**src/rtl/sw_step_conditioner.sv**
```systemverilog
`timescale 1ns/1ps
// Button/direction input conditioner: 2-flop synchronisers, debouncers, and a
// press/hold/auto-repeat FSM producing one-clock step pulses for the display counter.
module sw_step_conditioner #(
  parameter int unsigned DEBOUNCE_CYCLES = 500000,
  parameter bit          REPEAT_EN       = 1'b1,
  parameter int unsigned HOLD_CYCLES     = 25000000,
  parameter int unsigned REPEAT_CYCLES   = 10000000
) (
  input  logic clock,
  input  logic reset_n,
  input  logic btn_raw,
  input  logic dir_raw,
  output logic step_pulse,
  output logic dir,
  output logic btn_level
);

  localparam int unsigned CNT_W   = $clog2(DEBOUNCE_CYCLES + 1);
  localparam int unsigned TMR_MAX = (HOLD_CYCLES > REPEAT_CYCLES) ? HOLD_CYCLES : REPEAT_CYCLES;
  localparam int unsigned TMR_W   = $clog2(TMR_MAX + 1);

  localparam logic [CNT_W-1:0] DB_LAST   = CNT_W'(DEBOUNCE_CYCLES - 1);
  localparam logic [CNT_W-1:0] DB_FULL   = CNT_W'(DEBOUNCE_CYCLES);
  localparam logic [TMR_W-1:0] HOLD_LAST = TMR_W'(HOLD_CYCLES - 1);
  localparam logic [TMR_W-1:0] REP_LAST  = TMR_W'(REPEAT_CYCLES - 1);

  localparam logic [1:0] ST_IDLE   = 2'd0;
  localparam logic [1:0] ST_HOLD   = 2'd1;
  localparam logic [1:0] ST_REPEAT = 2'd2;

  logic             btn_s1_q, btn_s2_q, dir_s1_q, dir_s2_q;
  logic [CNT_W-1:0] btn_cnt_q, btn_cnt_d, dir_cnt_q, dir_cnt_d;
  logic             btn_stable_q, btn_stable_d, dir_q, dir_d;
  logic [1:0]       state_q, state_d;
  logic [TMR_W-1:0] timer_q, timer_d;
  logic             step_pulse_q, step_pulse_d;

  // Button debounce; the stable value flips on the clock the run length completes.
  always_comb begin
    btn_cnt_d    = btn_cnt_q;
    btn_stable_d = btn_stable_q;
    if (btn_s2_q == btn_stable_q) begin
      btn_cnt_d = '0;
    end else if (btn_cnt_q >= DB_LAST) begin
      btn_stable_d = ~btn_stable_q;
      btn_cnt_d    = '0;
    end else begin
      btn_cnt_d = btn_cnt_q + CNT_W'(1);
    end
  end

  // Press/hold/repeat FSM; acts on the next stable level so release beats expiry.
  always_comb begin
    state_d      = state_q;
    timer_d      = timer_q;
    step_pulse_d = 1'b0;
    case (state_q)
      ST_IDLE: begin
        if (btn_stable_d && !btn_stable_q) begin
          step_pulse_d = 1'b1;
          timer_d      = '0;
          state_d      = ST_HOLD;
        end
      end
      ST_HOLD: begin
        if (!btn_stable_d) begin
          timer_d = '0;
          state_d = ST_IDLE;
        end else if (REPEAT_EN) begin
          if (timer_q == HOLD_LAST) begin
            step_pulse_d = 1'b1;
            timer_d      = '0;
            state_d      = ST_REPEAT;
          end else begin
            timer_d = timer_q + TMR_W'(1);
          end
        end
      end
      ST_REPEAT: begin
        if (!btn_stable_d) begin
          timer_d = '0;
          state_d = ST_IDLE;
        end else if (timer_q == REP_LAST) begin
          step_pulse_d = 1'b1;
          timer_d      = '0;
        end else begin
          timer_d = timer_q + TMR_W'(1);
        end
      end
      default: begin
        timer_d = '0;
        state_d = ST_IDLE;
      end
    endcase
  end

  // Direction debounce; a completion colliding with a pulse saturates and lands a clock later.
  always_comb begin
    dir_cnt_d = dir_cnt_q;
    dir_d     = dir_q;
    if (dir_s2_q == dir_q) begin
      dir_cnt_d = '0;
    end else if (dir_cnt_q >= DB_LAST) begin
      if (step_pulse_d) begin
        dir_cnt_d = DB_FULL;
      end else begin
        dir_d     = ~dir_q;
        dir_cnt_d = '0;
      end
    end else begin
      dir_cnt_d = dir_cnt_q + CNT_W'(1);
    end
  end

  always_ff @(posedge clock or negedge reset_n) begin
    if (!reset_n) begin
      btn_s1_q     <= 1'b0;
      btn_s2_q     <= 1'b0;
      dir_s1_q     <= 1'b0;
      dir_s2_q     <= 1'b0;
      btn_cnt_q    <= '0;
      btn_stable_q <= 1'b0;
      dir_cnt_q    <= '0;
      dir_q        <= 1'b0;
      state_q      <= ST_IDLE;
      timer_q      <= '0;
      step_pulse_q <= 1'b0;
    end else begin
      btn_s1_q     <= btn_raw;
      btn_s2_q     <= btn_s1_q;
      dir_s1_q     <= dir_raw;
      dir_s2_q     <= dir_s1_q;
      btn_cnt_q    <= btn_cnt_d;
      btn_stable_q <= btn_stable_d;
      dir_cnt_q    <= dir_cnt_d;
      dir_q        <= dir_d;
      state_q      <= state_d;
      timer_q      <= timer_d;
      step_pulse_q <= step_pulse_d;
    end
  end

  assign step_pulse = step_pulse_q;
  assign dir        = dir_q;
  assign btn_level  = btn_stable_q;

endmodule

```
**config.mk**
```make
export PLATFORM = ihp-sg13g2
export DESIGN_NAME = sw_step_conditioner
export DESIGN_NICKNAME = d
export VERILOG_FILES = /design/src/rtl/sw_step_conditioner.sv
export SDC_FILE = /design/constraint.sdc
export NUM_CORES = 1
export LEC_CHECK = 0
export BUFFER_PORTS_ARGS = -buffer_cell sg13g2_buf_2
export CAP_MARGIN = 40
export CELL_PAD_IN_SITES_DETAIL_PLACEMENT = 1
export CELL_PAD_IN_SITES_GLOBAL_PLACEMENT = 1
export CORE_ASPECT_RATIO = 0.7
export CORE_MARGIN = 30
export CORE_UTILIZATION = 45
export DETAILED_ROUTE_END_ITERATION = 12
export HOLD_SLACK_MARGIN = 0.1
export PLACE_DENSITY_LB_ADDON = 0.2
export SYNTH_ARGS = -nofsm -noshare
export SYNTH_HDL_FRONTEND = slang
export SYNTH_SLANG_ARGS = --single-unit
```
**constraint.sdc**
```tcl
create_clock -name clock -period 1.9 [get_ports clock]
set_input_delay 0.19 -clock clock [delete_from_list [all_inputs] [get_ports clock]]
set_output_delay 0.19 -clock clock [all_outputs]
set_load 0.03 [all_outputs]
```
# Yosys cells after proc, flatten, opt, wreduce, memory -nomap -nowiden
# Cells that the tools add are included.
[op_classes]
n_eq_ne = 9
n_mux = 24
mul = 0
addsub = 3
div_mod_pow = 0
shift = 0
bitwise_logic = 4
order_cmp = 2
reduce_logical = 5
[op_table]
columns = ["op", "n"]
rows = [
  ["2-to-1 mux 25 bit", 5],
  ["2-to-1 mux 19 bit", 5],
  ["one-hot mux 25 bit (3 select lines)", 1],
  ["adder 19 x 1 -> 19 bit (second input constant)", 2],
  ["greater-or-equal comparator 19 bit (second input constant)", 2],
  ["adder 25 x 1 -> 25 bit (second input constant)", 1],
  ["equality test 25 x 24 -> 1 bit (second input constant)", 1],
  ["equality test 25 bit (second input constant)", 1],
  ["2-to-1 mux 2 bit", 4],
  ["2-to-1 mux 1 bit", 7],
  ["one-hot mux 2 bit (3 select lines)", 1],
  ["AND reduction 3 bit", 2],
  ["inequality test 2 bit (second input constant)", 2],
  ["inverter 1 bit", 4],
  ["inequality test 3 bit (second input constant)", 1],
  ["one-hot mux 1 bit (3 select lines)", 1],
  ["equality test 1 bit", 2],
  ["equality test 2 x 1 -> 1 bit (second input constant)", 1],
  ["equality test 2 bit (second input constant)", 1],
  ["logical NOT 2 bit", 1],
  ["logical AND 1 bit", 1],
  ["logical NOT 1 bit", 1],
]
[totals]
mem_bits_rw = 0
memories = 0
rom_bits = 0
input_bits = 4
output_inout_bits = 3
wordCells = 58
regBits = 72
latch_bits = 0

# Depth between registers and ports, before layout
# Gate-level depths: netlist (run 1).
[depth]
depth_word = 9
depth_mapped = 9
ltp_nobuf = 7

# Worst setup path before layout (run 1)
# No wires, ideal clock.
[synth_path]
path_kind = "register to register"
start = "reg btn_cnt_q[1]"
end = "reg btn_cnt_q[17]"
path_stages_with_launch = 8
synth_period_minus_slack_ps = 1360
t_arrival_ps = 1240
setup_ps = 120
required_ps = 1780
n_path_buf = 1
setup_slack_ps = 540
path_cell_list = "dfrbpq_1 > and4_1 > buf_8 > nand4_1 > nor4_2 > nand4_1 > xor2_1 > nor2_2"
[synth_between]
elab_chain_len = 3
elab_cells_between_ends = 4
classes_between = "1 x add/sub; 1 x order compare; 2 x mux"
[synth_rtl]
columns = ["element", "line", "text"]
rows = [
  ["start: declaration", "33", "logic [CNT_W-1:0] btn_cnt_q, btn_cnt_d, dir_cnt_q, dir_cnt_d;"],
  ["start signal: assignment", "134", "btn_cnt_q <= btn_cnt_d;"],
  ["adder 19 x 1 -> 19 bit / greater-or-equal comparator 19 bit (equally long branches)", "49, 45", ""],
  ["2-to-1 mux 19 bit *", "45", "end else if (btn_cnt_q >= DB_LAST) begin"],
  ["2-to-1 mux 19 bit *", "43", "if (btn_s2_q == btn_stable_q) begin"],
  ["via btn_cnt_d[17]", "33", ""],
]
# Mark *: on every way through the listed nets, which the timed path passes. The rest lies on a longest branch.
# A chain may end at the register's enable or synchronous reset.

# Worst setup path in the final report (run 1)
[layout_path]
start = "reg timer_q[19]"
end = "reg dir_q (netlist: dir)"
[layout_between]
elab_chain_len = 6
elab_cells_between_ends = 9
classes_between = "2 x eq/ne; 5 x mux; 1 x bitwise; 1 x reduce/logical"
[layout_rtl]
columns = ["element", "line", "text"]
rows = [
  ["start: declaration", "36", "logic [TMR_W-1:0] timer_q, timer_d;"],
  ["start signal: assignment", "139", "timer_q <= timer_d;"],
  ["equality test 25 x 24 -> 1 bit / equality test 25 bit (equally long branches)", "84, 71", ""],
  ["2-to-1 mux 1 bit, on equally long branches", "84, 71", ""],
  ["2-to-1 mux 1 bit, on equally long branches", "81, 67", ""],
  ["one-hot mux 1 bit (3 select lines) *", "58", "case (state_q)"],
  ["inverter 1 bit (no line) *", "-", ""],
  ["AND reduction 3 bit (no line) *", "-", ""],
  ["end signal: assignment", "137", "dir_q <= dir_d;"],
  ["end: declaration", "34", "logic btn_stable_q, btn_stable_d, dir_q, dir_d;"],
]
# Mark *: on every way between the ends. The rest lies on a longest branch, timed or not.

==> flow_results.org, run 1 <==
** Outcome
- Status :: finished with violations
- Violations in the final reports :: max-fanout violations

** Die
- Boundary Pins :: 7
- Floorplan die area :: 0.03479 mm2
- Core ar. :: 0.01528 mm2
- The die is 210.4 um wide.
- Row generation in the floorplan step produced 27 rows.
- Effective utilization at floorplan :: 46.64%
- The floorplan step set the die height to 165.3 um.
- Taps Inserted :: 0

** STA
- The max-slew violation count came to 0.
- Post-layout min period :: 1.730 ns
- Pins over their fanout limit :: 1
- Final critical-path setup slack :: 0.1702 ns
- Total Neg Setup Slack :: 0 ns
- On the final layout, the worst hold slack is 0.1327 ns.
- For the pin with the worst max-slew slack, the measured transition is 0.3870 ns.
- Endpoints failing setup :: 0
- The final hold violation count was 0.
- The worst pin sits at a relative slew slack of 84.57%.
- Achievable frequency :: 578.1 MHz
- Layout Skew :: 0.006181 ns
- Final clock period utilization by the worst path :: 91.04%
- Unrepaired setup endpoints after global routing :: no

** Power
- Power density over the cells :: 487.9 mW/mm2
- For this design the static power due to leakage is 450.8 nW.
- Part of the total power dissipated in sequential elements :: 52.8%
- Switching Fraction :: 14.61%
- Combinational logic is responsible for 1.2% of the overall power.
- After layout, the design draws a total of 3.925 mW.
- Internal Dissipation :: 3.352 mW
- VDD sags by at most 5.810 mV.
- The clock network is responsible for 45.9% of the overall power.
- Power dissipated by switching net loads :: 573.4 uW

** Detailed routing
- The detail route stage leaves a number of antenna-violating nets equal to 0.
- Summed over all nets, wire length on Metal4 after detailed routing comes to 108 um.
- The routed layout has 3177 vias.
- Sum of routed wire segments on Metal2 :: 6713 um
- Detailed-route wire length :: 12800 um
- The routed design uses 5973 um of Metal3 wire.
- After the first detailed-routing iteration, the DRC count stood at 143.
- For this run, design rule violations remaining after detail routing come to 0.
- For this run, the detailed router's first-pass iteration total came to 4.
- Dividing the detail-routed wire length by the instance count gives 26.71 um.
- Signal routing reaches up to Metal4.
- Mean number of vias per cell :: 6.633

** Synthesis
- For this run, the number of Yosys warnings is 1.
- By area the synthesized netlist is led by sg13g2_dfrbpq_1, sg13g2_xor2_1, sg13g2_nor2_1.
- Sequential share of the synthesized area :: 49.48%
- The largest total area in the synthesized netlist belongs to sg13g2_dfrbpq_1.
- The number of nets in the synthesized netlist is 440.
- Fraction of synthesized cell area taken by the top area cell type :: 49.48%
- Post-Synthesis Cell Area :: 0.007129 mm2
- After synthesis, the netlist uses 35 different library cells.
- Synthesis produced 436 cells.
- Mean instance size in the synthesized netlist :: 16.35 um2
- After synthesis the netlist holds a flip-flop and latch count of 72.

** Critical path
- The signal on the critical path passes through nand2_1 -> nor4_1 -> and4_1 -> a22oi_1 -> o21ai_1 -> buf_1 -> mux2_1.
- Critical path's largest stage delay :: 0.32 ns
- Arrival time of the worst setup path :: 1.91 ns
- The worst setup path is launched from a flip-flop.
- Count of buffering cells on the critical path with inverters included :: 1
- Crit path required time :: 2.08 ns
- STA classifies the critical path endpoint as a flip-flop.
- On the critical path the largest part of the delay comes from simple AND/OR/NAND/NOR gates.
- Category of the most critical setup path :: flip-flop to flip-flop
- In this run the worst path has a maximum fanout of 8.
- Cell with the largest stage delay on the worst path :: sg13g2_nor4_1

** Clocking
- The root buffer cell chosen for the clock tree is sg13g2_buf_8.
- Clk Latency, worst-skew pair :: 0.30 ns
- The H-tree was split into 4 levels.
- Number of buffers created by CTS :: 17
- CTS saw 72 sinks.
- The number of gates resized after CTS was 0.
- Clock-pin slew was measured on the worst setup and hold paths at 0.03 ns.
- TritonCTS built the clock tree.
- The clock passes through at most 2 buffers.

** Cells and area
- Area growth, synth to finish :: 12.85%
- Filler cell count in the final layout :: 1004
- Diodes inserted :: 0
- Layout Nets :: 477
- Cells fill 52.64% of the core in the end.
- The post-route netlist has 7.516% of its cells at a drive strength greater than 1.

** Global route
- The via count of the first global-routing pass is 3475.
- Number of antenna violations at the first check in global routing :: 0
- All-Layer GR Usage :: 5.230%
- First-pass GRT wire length :: 21200 um
- Entering global routing, the biggest net connects 17 pins.
- GR Overflow Total :: 0

** Placed design
- Timing analysis after detailed placement gives a worst setup slack of 0.1780 ns.
- Placer's final routability congestion estimate :: 0.4622
- Input and output buffers added on the ports amount to 6.
- Dpl hpwl :: 9295 um

** Flow run
- Max cap viols :: 0

** Hold path
- The min-delay analysis places its worst path in the category primary input to async pin.
final cells by class:
class / instances / area [um2] / share of cell area, %
inverter: 19 / 105.2 / 1.308
multi-input combinational: 323 / 3295 / 40.96
clock buffer: 17 / 749.3 / 9.314
timing repair buffer: 40 / 324.8 / 4.037
sequential: 72 / 3527 / 43.84
clock inverter: 8 / 43.55 / 0.5413
Yosys cell counts, drive strengths merged:
master / count
dfrbpq: 72
nor2: 61
nand2: 39
xor2: 31
nand4: 25
nand3: 24
buf: 22
and2: 19
inv: 19
xnor2: 19
a21oi: 13
nor4: 13
o21ai: 12
nand2b: 10
nor3: 8
or2: 8
a22oi: 7
and4: 7
and3: 6
nor2b: 5
or3: 5
a221oi: 4
a21o: 3
mux2: 2
nand3b: 1
or4: 1
what timing repair did:
item | 4_1_cts | 5_1_grt
hold buffers | 2 | 0
setup buffers | 0 | 2
endpoints found under the hold margin | 2 | 0
endpoints found under the setup margin | 0 | 7
path summary, 6_finish.rpt:
check / from / to / slack, ns / depth (start not counted)
min reg2reg: dir_s1_q$_DFF_PN0_ / dir_s2_q$_DFF_PN0_ / 0.19 / 0
max reg2reg: timer_q[19]$_DFFE_PN0P_ / dir$_DFFE_PN0P_ / 0.17 / 7
max: timer_q[19]$_DFFE_PN0P_ / dir$_DFFE_PN0P_ / 0.17 / 7
max in group asynchronous: reset_n / dir$_DFFE_PN0P_ / 1.23 / 3
min: reset_n / timer_q[24]$_DFFE_PN0P_ / 0.13 / 1
min in group clock: dir_s1_q$_DFF_PN0_ / dir_s2_q$_DFF_PN0_ / 0.19 / 0
logic make-up (layout without fill, tap and decap cells):
group | Yosys count | in the layout | share of synthesized area, %
DFF | 72 | 72 | 49.48
AOI/OAI and AO/OA | 39 | 39 | 5.672
buffers and inverters | 41 | 84 | 4.302
and+or+nand+nor | 232 | 232 | 29.86
xor gates and xnor gates | 50 | 50 | 10.18
muxes | 2 | 2 | 0.5091
routing by layer:
layer   global-route usage [%]  vias to the layer above
Metal2                   13.01                     1519
Metal1                       -                     1627
Metal4                       0                        0
Metal3                   8.480                       31
Metal5                       0                        -
worst register-to-register path, stage by stage (launching register included):
cell and delay [ns]:
sg13g2_dfrbpq_1 0.23, sg13g2_nand2_1 0.12, sg13g2_nor4_1 0.32, sg13g2_and4_1 0.29, sg13g2_a22oi_1 0.13, sg13g2_o21ai_1 0.11, sg13g2_buf_1 0.20, sg13g2_mux2_1 0.21
power by group through the flow:
stage	combinational [mW]	clock (mW)	sequential (mW)
3_5_place_dp	0.0474	0	2.09
2_1_floorplan	0.0148	0	2.09
6_report	0.0490	1.80	2.07
4_1_cts	0.0505	1.84	2.07
5_1_grt	0.0554	1.89	2.07
3_3_place_gp	0.0468	0	2.09
layout by cell type, fill, tap and decap left out, types with 2 or more instances in the layout:
master and n:
sg13g2_a21oi_1 12, sg13g2_or2_1 7, sg13g2_nand2_1 38, sg13g2_nor4_1 10, sg13g2_xnor2_1 19, sg13g2_mux2_1 2, sg13g2_nor4_2 3, sg13g2_nor2_1 58
sg13g2_nor3_1 8, sg13g2_buf_1 29, sg13g2_dlygate4sd3_1 2, sg13g2_nand3_1 24, sg13g2_nand4_1 25, sg13g2_nor2b_1 5, sg13g2_and3_1 6, sg13g2_or3_1 5
sg13g2_and4_1 7, sg13g2_buf_2 9, sg13g2_nand2b_1 10, sg13g2_a22oi_1 7, sg13g2_buf_16 16, sg13g2_dfrbpq_1 72, sg13g2_and2_1 19, sg13g2_a221oi_1 4
sg13g2_xor2_1 31, sg13g2_o21ai_1 12, sg13g2_nor2_2 3, sg13g2_inv_1 26, sg13g2_a21o_1 3
flip-flops by register name, indices dropped and copies added (netlist names):
| register | count |
|---|---|
| btn_s2_q | 1 |
| btn_s1_q | 1 |
| dir_s1_q | 1 |
| dir_cnt_q | 19 |
| step_pulse | 1 |
| dir_s2_q | 1 |
| timer_q | 25 |
| btn_level | 1 |
| dir | 1 |
| state_q | 2 |
| btn_cnt_q | 19 |
stage by stage:
step                std cells  area [um2]
global route              479        8045
floorplan                 436        7129
detailed placement        450        7203
CTS                       477        8029
finish                    479        8045
global placement          450        7203
No activity file was read; power rests on OpenSTA's default activity.
==> run 2, diff against run 1 <==
--- a/config.mk
+++ b/config.mk
@@ -9,7 +9,7 @@
 export CAP_MARGIN = 40
 export CELL_PAD_IN_SITES_DETAIL_PLACEMENT = 1
 export CELL_PAD_IN_SITES_GLOBAL_PLACEMENT = 1
-export CORE_ASPECT_RATIO = 0.7
+export CORE_ASPECT_RATIO = 1.1
 export CORE_MARGIN = 30
 export CORE_UTILIZATION = 45
 export DETAILED_ROUTE_END_ITERATION = 12
==> flow_results.org, run 2 (same netlist as run 1, synthesis figures left out) <==
** Die
- Die width :: 180.0 um
- Taps Inserted :: 0
- Vert. Die Dim :: 192.0 um
- Std-Cell Rows :: 34
- Boundary Pins :: 7
- Core ar. :: 0.01536 mm2
- The die covers 0.03456 mm2.
- Effective utilization at floorplan :: 46.41%

** Detailed routing
- The first detailed-routing pass ran for 4 iterations.
- Detailed-route wire length :: 12020 um
- Routed WL per cell :: 25.25 um
- Post-detailed-route count of antenna-violating nets :: 0
- In this run, the number of DRC markers left after iteration 0 of detailed routing was 121.
- Total vias in the final route :: 3041
- For this run, design rule violations remaining after detail routing come to 0.
- After detailed routing, the number of vias per cell comes to 6.389.

** Power
- Combinational logic is responsible for 1.5% of the overall power.
- VDD IR-drop max :: 4.515 mV
- The clock network is responsible for 33.9% of the overall power.
- Internal Dissipation :: 2.724 mW
- Dividing total power by cell area gives a power density of 417.8 mW/mm2.
- PnR Total Power :: 3.201 mW
- Of the total power, registers draw 64.6%.
- For this design the static power due to leakage is 478.4 nW.
- Switching Fraction :: 14.91%
- Power dissipated by switching net loads :: 477.3 uW

** Global route
- First-pass GRT wire length :: 19890 um
- Entering global routing, the biggest net connects 17 pins.
- The via count of the first global-routing pass was 3249.
- Global routing used 4.867% of the available tracks.
- GR Overflow Total :: 0
- Number of antenna violations at the first check in global routing :: 0

** Critical path
- CP Capture Type :: flip-flop
- The most critical setup path has its startpoint at timer_q[19]$_DFFE_PN0P_.
- Type of element launching the critical path :: flip-flop
- Crit path required time :: 2.12 ns
- Max Fanout on Critical Path :: 8
- STA puts the critical path data arrival time at 1.92 ns.
- Category of the most critical setup path :: flip-flop to flip-flop
- Reg2Reg Launch Point :: timer_q[19]$_DFFE_PN0P_

** STA
- The clock arrives with 0.006891 ns of skew.
- Adding up every negative setup slack in the final design gives 0 ns.
- The number of max-fanout violations in the final report was 1.
- Timing would allow up to 587.0 MHz.
- Setup repair after global routing left no endpoint under its margin.
- The final hold violation count came to 0.
- Of the available clock period, the critical path in the final layout requires 89.67%.
- Worst-margin pin slew :: 0.3641 ns
- Final hold analysis gives a worst-case slack of 0.1970 ns.
- The max-slew violation count is 0.
- The worst path in the final design needs a cycle of 1.704 ns, including I/O delays and setup.
- Worst slew margin relative to its limit :: 85.48%
- Setup violations remaining at the end of the flow were counted as 0.

** Clocking
- The longest clock path from root to sink contains 2 buffers.
- Clock-pin slew was measured on the worst setup and hold paths at 0.03 ns.
- Clock tree synthesis selected as its root buffer the cell sg13g2_buf_4.
- The clock tree synthesis step divided the H-tree into 4 levels.
- TritonCTS created 17 clock buffers.
- The later pin in the worst-skew pair is clocked with a latency of 0.34 ns.
- Clock tree from TritonCTS :: built
- Count of clock tree sinks :: 72

** Hold path
- The worst hold path belongs to the class flip-flop to flip-flop.
- Worst hold path startpoint :: btn_s1_q$_DFF_PN0_

** Flow run
- Max-cap violations in this run came to 0.

** Placed design
- At the end of routability-driven placement, the weighted congestion stood at 0.4634.
- Count of port buffers added during placement :: 6
- Dpl hpwl :: 8867 um

** Cells and area
- Top flop regs :: timer_q: 25 flops, btn_cnt_q: 19 flops, dir_cnt_q: 19 flops
- Most frequent cells in the layout :: sg13g2_dfrbpq_1, sg13g2_nor2_1, sg13g2_nand2_1
- Filler cell count in the final layout :: 998
- Of the cells placed in the final design, the portion with a size suffix greater than 1 is 7.143%.
- From synthesis to final layout, the design area changed by 7.483%.
- Number of flip-flops under the largest register name :: 25
- Most common cell after layout, fill and taps aside :: sg13g2_dfrbpq_1
- At the end of the flow, the number of nets in the layout was 474.
- Largest register by flop count :: timer_q
- The number of antenna diodes in the final layout is 0.

** Outcome
- The checks that failed: max-fanout violations.
- The run finished, with violations left.
[run 2: timing repair]
action | CTS | global route
endpoints found under the hold margin | 2 | 0
gates resized for setup | 0 | 0
hold buffers | 2 | 0
setup buffers | 0 | 0
[run 2: metrics by stage]
step	worst slack, ns	std cells	area (um2)	utilization [%]
final	0.1963	476	7662	49.88
after floorplan	0.5397	436	7129	-
after detailed placement	0.2264	449	7194	46.83
after CTS	0.2088	476	7662	49.88
after global placement	0.2757	449	7194	46.83
after global routing	0.08186	476	7662	49.88
[run 2: worst paths after layout]
path	end	slack (ns)	cells past startpoint
min in group asynchronous	dir_cnt_q[17]$_DFF_PN0_	0.26	2
max in group asynchronous	timer_q[21]$_DFFE_PN0P_	1.32	3
worst min register to register	btn_s2_q$_DFF_PN0_	0.20	0
worst max-delay path	dir$_DFFE_PN0P_	0.20	6
worst min-delay path	btn_s2_q$_DFF_PN0_	0.20	0
worst max register to register	dir$_DFFE_PN0P_	0.20	6
[run 2: per-layer routing]
layer	vias to the layer above	global-route usage [%]	routed length, um
Metal5	-	0	0
Metal4	0	0	117
Metal3	20	7.012	4780
Metal2	1403	13.24	7120
Metal1	1618	-	-
[run 2: power by group through the flow]
stage / Combinational [mW] / Sequential (mW) / Clock, mW
floorplan: 0.0148 / 2.09 / 0
global placement: 0.0454 / 2.09 / 0
detailed placement: 0.0474 / 2.09 / 0
CTS: 0.0501 / 2.07 / 1.12
global route: 0.0549 / 2.07 / 1.18
finish: 0.0484 / 2.07 / 1.08
[run 2: critical path, stage by stage (launching register included)]
cell and delay (ns):
sg13g2_dfrbpq_1 0.23, sg13g2_nand2_1 0.12, sg13g2_nor4_1 0.29, sg13g2_and4_1 0.28, sg13g2_a22oi_1 0.11, sg13g2_o21ai_1 0.32
sg13g2_mux2_1 0.23
[run 2: layout make-up]
| class | instances | area [um2] | share of cell area (%) |
|---|---|---|---|
| sequential | 72 | 3527 | 46.03 |
| multi-input combinational | 323 | 3295 | 43.00 |
| clock buffer | 17 | 391.9 | 5.115 |
| timing repair buffer | 37 | 299.4 | 3.907 |
| inverter | 19 | 105.2 | 1.373 |
| clock inverter | 8 | 43.55 | 0.5683 |
==> run 3, diff against run 2 <==
--- a/config.mk
+++ b/config.mk
@@ -13,7 +13,7 @@
 export CORE_MARGIN = 30
 export CORE_UTILIZATION = 45
 export DETAILED_ROUTE_END_ITERATION = 12
-export HOLD_SLACK_MARGIN = 0.1
+export HOLD_SLACK_MARGIN = 0.15
 export PLACE_DENSITY_LB_ADDON = 0.2
 export SYNTH_ARGS = -nofsm -noshare
 export SYNTH_HDL_FRONTEND = slang
==> constraint.sdc (replaced) <==
create_clock -name clock -period 2.1 [get_ports clock]
set_input_delay 0.21 -clock clock [delete_from_list [all_inputs] [get_ports clock]]
set_output_delay 0.21 -clock clock [all_outputs]
set_load 0.03 [all_outputs]
==> flow_results.org, run 3 (same netlist as run 1, synthesis figures left out) <==
** Clocking
- Number of buffers created by CTS :: 17
- Clk Latency, worst-skew pair :: 0.34 ns
- Clock tree from TritonCTS :: built
- Maximum level of the CTS H-tree :: 4
- The tree is rooted in a sg13g2_buf_4.
- Count of clock tree sinks :: 72
- Resized Gates After CTS :: 0
- Buffers inserted to repair hold after CTS numbered 3.
- Postcts setup bufs :: 0
- The clock passes through at most 2 buffers.
- Clock slew seen by the registers of the worst setup and hold paths :: 0.03 ns

** STA
- The tightest hold path in the finished design has a slack of 0.1936 ns.
- Worst-margin pin slew :: 0.5336 ns
- Post-layout min period :: 1.806 ns
- Pins over their fanout limit :: 1
- Setup repair after global routing left no endpoint under its margin.
- Final clock period utilization by the worst path :: 86.00%
- Achievable frequency :: 553.7 MHz
- Total Neg Setup Slack :: 0 ns
- Endpoints failing setup :: 0
- Total count of hold-check failures in the final report :: 0
- Layout Skew :: 0.008792 ns
- Setup slack closes at 0.2940 ns.
- Worst slew margin relative to its limit :: 78.72%
- The max-slew violation count was 0.

** Cells and area
- Utilization after layout :: 49.81%
- Layout Nets :: 471
- Number of cells in the finished layout apart from fillers :: 473
- The library cell used most frequently in the layout, excluding fill and tap cells, is sg13g2_dfrbpq_1.
- After filler insertion, the fill cell instance count of the layout stands at 1037.
- Area of the multi-input gates :: 0.003295 mm2
- In the final layout, the registers with the most flip-flops are timer_q: 25 flops, btn_cnt_q: 19 flops, dir_cnt_q: 19 flops.
- The sequential cells in the finished layout cover a total of 0.003527 mm2.
- From synthesis to final layout, the design area changed by 7.330%.
- Fraction of layout cells with a size suffix above 1 :: 7.400%
- Most frequent cells in the layout :: sg13g2_dfrbpq_1, sg13g2_nor2_1, sg13g2_nand2_1
- Diodes inserted :: 0
- The register with the most flip-flops in the layout has 25 of them.
- Largest register by flop count :: timer_q

** Detailed routing
- Detailed-router iteration count before antenna repair :: 4
- Mean number of vias per cell :: 6.372
- After detailed routing, the average wire length per cell comes to 24.34 um.
- In the final routing, the length of wire on Metal2 measures 6674 um.
- Detailed routing placed a total of 116 um of wire on Metal4.
- Detailed-route wire length :: 11510 um
- Post-detailed-route count of antenna-violating nets :: 0
- DRC :: 0
- After the first detailed-routing iteration, the DRC count stood at 109.
- Total vias in the final route :: 3014
- Detailed routing placed a total of 4723 um of wire on Metal3.

** Global route
- Global routing used 4.694% of the available tracks.
- Maximum number of pins on one net before global-route repair :: 17
- First-pass GRT wire length :: 19350 um
- The initial antenna violation count was 0.
- Global routing finished with a remaining overflow of 0.
- Vias in the first global route :: 3154

** Die
- The floorplan step set the die width to 180.0 um.
- Boundary Pins :: 7
- Std-Cell Rows :: 34
- Effective utilization at floorplan :: 46.41%
- The flow inserted 0 tap cells.
- Vert. Die Dim :: 192.0 um
- The die covers 0.03456 mm2.
- Core ar. :: 0.01536 mm2

** Critical path
- CP Capture Type :: flip-flop
- Category of the most critical setup path :: flip-flop to flip-flop
- Arrival time of the worst setup path :: 2.02 ns
- Crit path required time :: 2.32 ns
- Max Fanout on Critical Path :: 8
- STA classifies the critical path startpoint as a flip-flop.

** Outcome
- The final reports fail on max-fanout violations.
- The flow ran to the end, but the final reports show violations.

** Power
- Leakage dissipation :: 467.8 nW
- VDD IR-drop max :: 3.508 mV
- Power density over the cells :: 375.7 mW/mm2

** Placed design
- The number of placed instances, taps included, is 445.
- Placer's final routability congestion estimate :: 0.4631
- Count of port buffers added during placement :: 6
- Dpl hpwl :: 8683 um
- Placement Setup Slack :: 0.3194 ns

** Hold path
- Min-Delay Path Class :: flip-flop to flip-flop

** Flow run
- Across the run, the number of max-cap violations was 0.
run 3: changes by cell type in the layout (fill, tap and decap cells not counted):
| cell | change |
|---|---|
| sg13g2_buf_2 | +1 |
| sg13g2_dlygate4sd3_1 | +1 |
| sg13g2_buf_1 | -5 |
run 3: critical path, cell delays in order (launching register included):
cell             delay (ns)
sg13g2_dfrbpq_1        0.24
sg13g2_nand2_1         0.12
sg13g2_nor4_1          0.33
sg13g2_and4_1          0.29
sg13g2_a22oi_1         0.12
sg13g2_o21ai_1         0.35
sg13g2_mux2_1          0.24
run 3: path summary, 6_finish.rpt:
kind | slack [ns] | startpoint | cells after the start | endpoint
worst max-delay path | 0.29 | timer_q[19]$_DFFE_PN0P_ | 6 | dir$_DFFE_PN0P_
worst min-delay path | 0.19 | dir_s1_q$_DFF_PN0_ | 0 | dir_s2_q$_DFF_PN0_
worst max register to register | 0.29 | timer_q[19]$_DFFE_PN0P_ | 6 | dir$_DFFE_PN0P_
worst min register to register | 0.19 | dir_s1_q$_DFF_PN0_ | 0 | dir_s2_q$_DFF_PN0_
max in group asynchronous | 1.03 | reset_n | 5 | btn_cnt_q[7]$_DFF_PN0_
min in group asynchronous | 0.47 | reset_n | 2 | timer_q[8]$_DFFE_PN0P_
run 3: per-layer routing:
layer | track usage, % | part of all wire (%)
Metal5 | 0 | 0
Metal2 | 12.49 | 58
Metal4 | 0 | 1.0
Metal3 | 6.972 | 41
run 3: power by group:
| part | internal (mW) | switching, mW | total, mW |
|---|---|---|---|
| combinational | 0.0147 | 0.0290 | 0.0437 |
| clock | 0.585 | 0.373 | 0.958 |
| sequential | 1.86 | 0.00792 | 1.87 |
| total | 2.46 | 0.410 | 2.87 |
run 3: final cells by class:
class	instances	share of cell area (%)
inverters	19	1.375
flip-flops and latches	72	46.10
repair buffers	34	3.770
clock buffers	17	5.122
clock inverters	8	0.5691
multi-input cells	323	43.06
run 3: stage by stage:
stage | cell area (um2) | power (mW)
floorplan | 7129 | 1.904
global placement | 7167 | 1.932
detailed placement | 7167 | 1.934
CTS | 7651 | 2.903
global route | 7651 | 2.964
finish | 7651 | 2.875
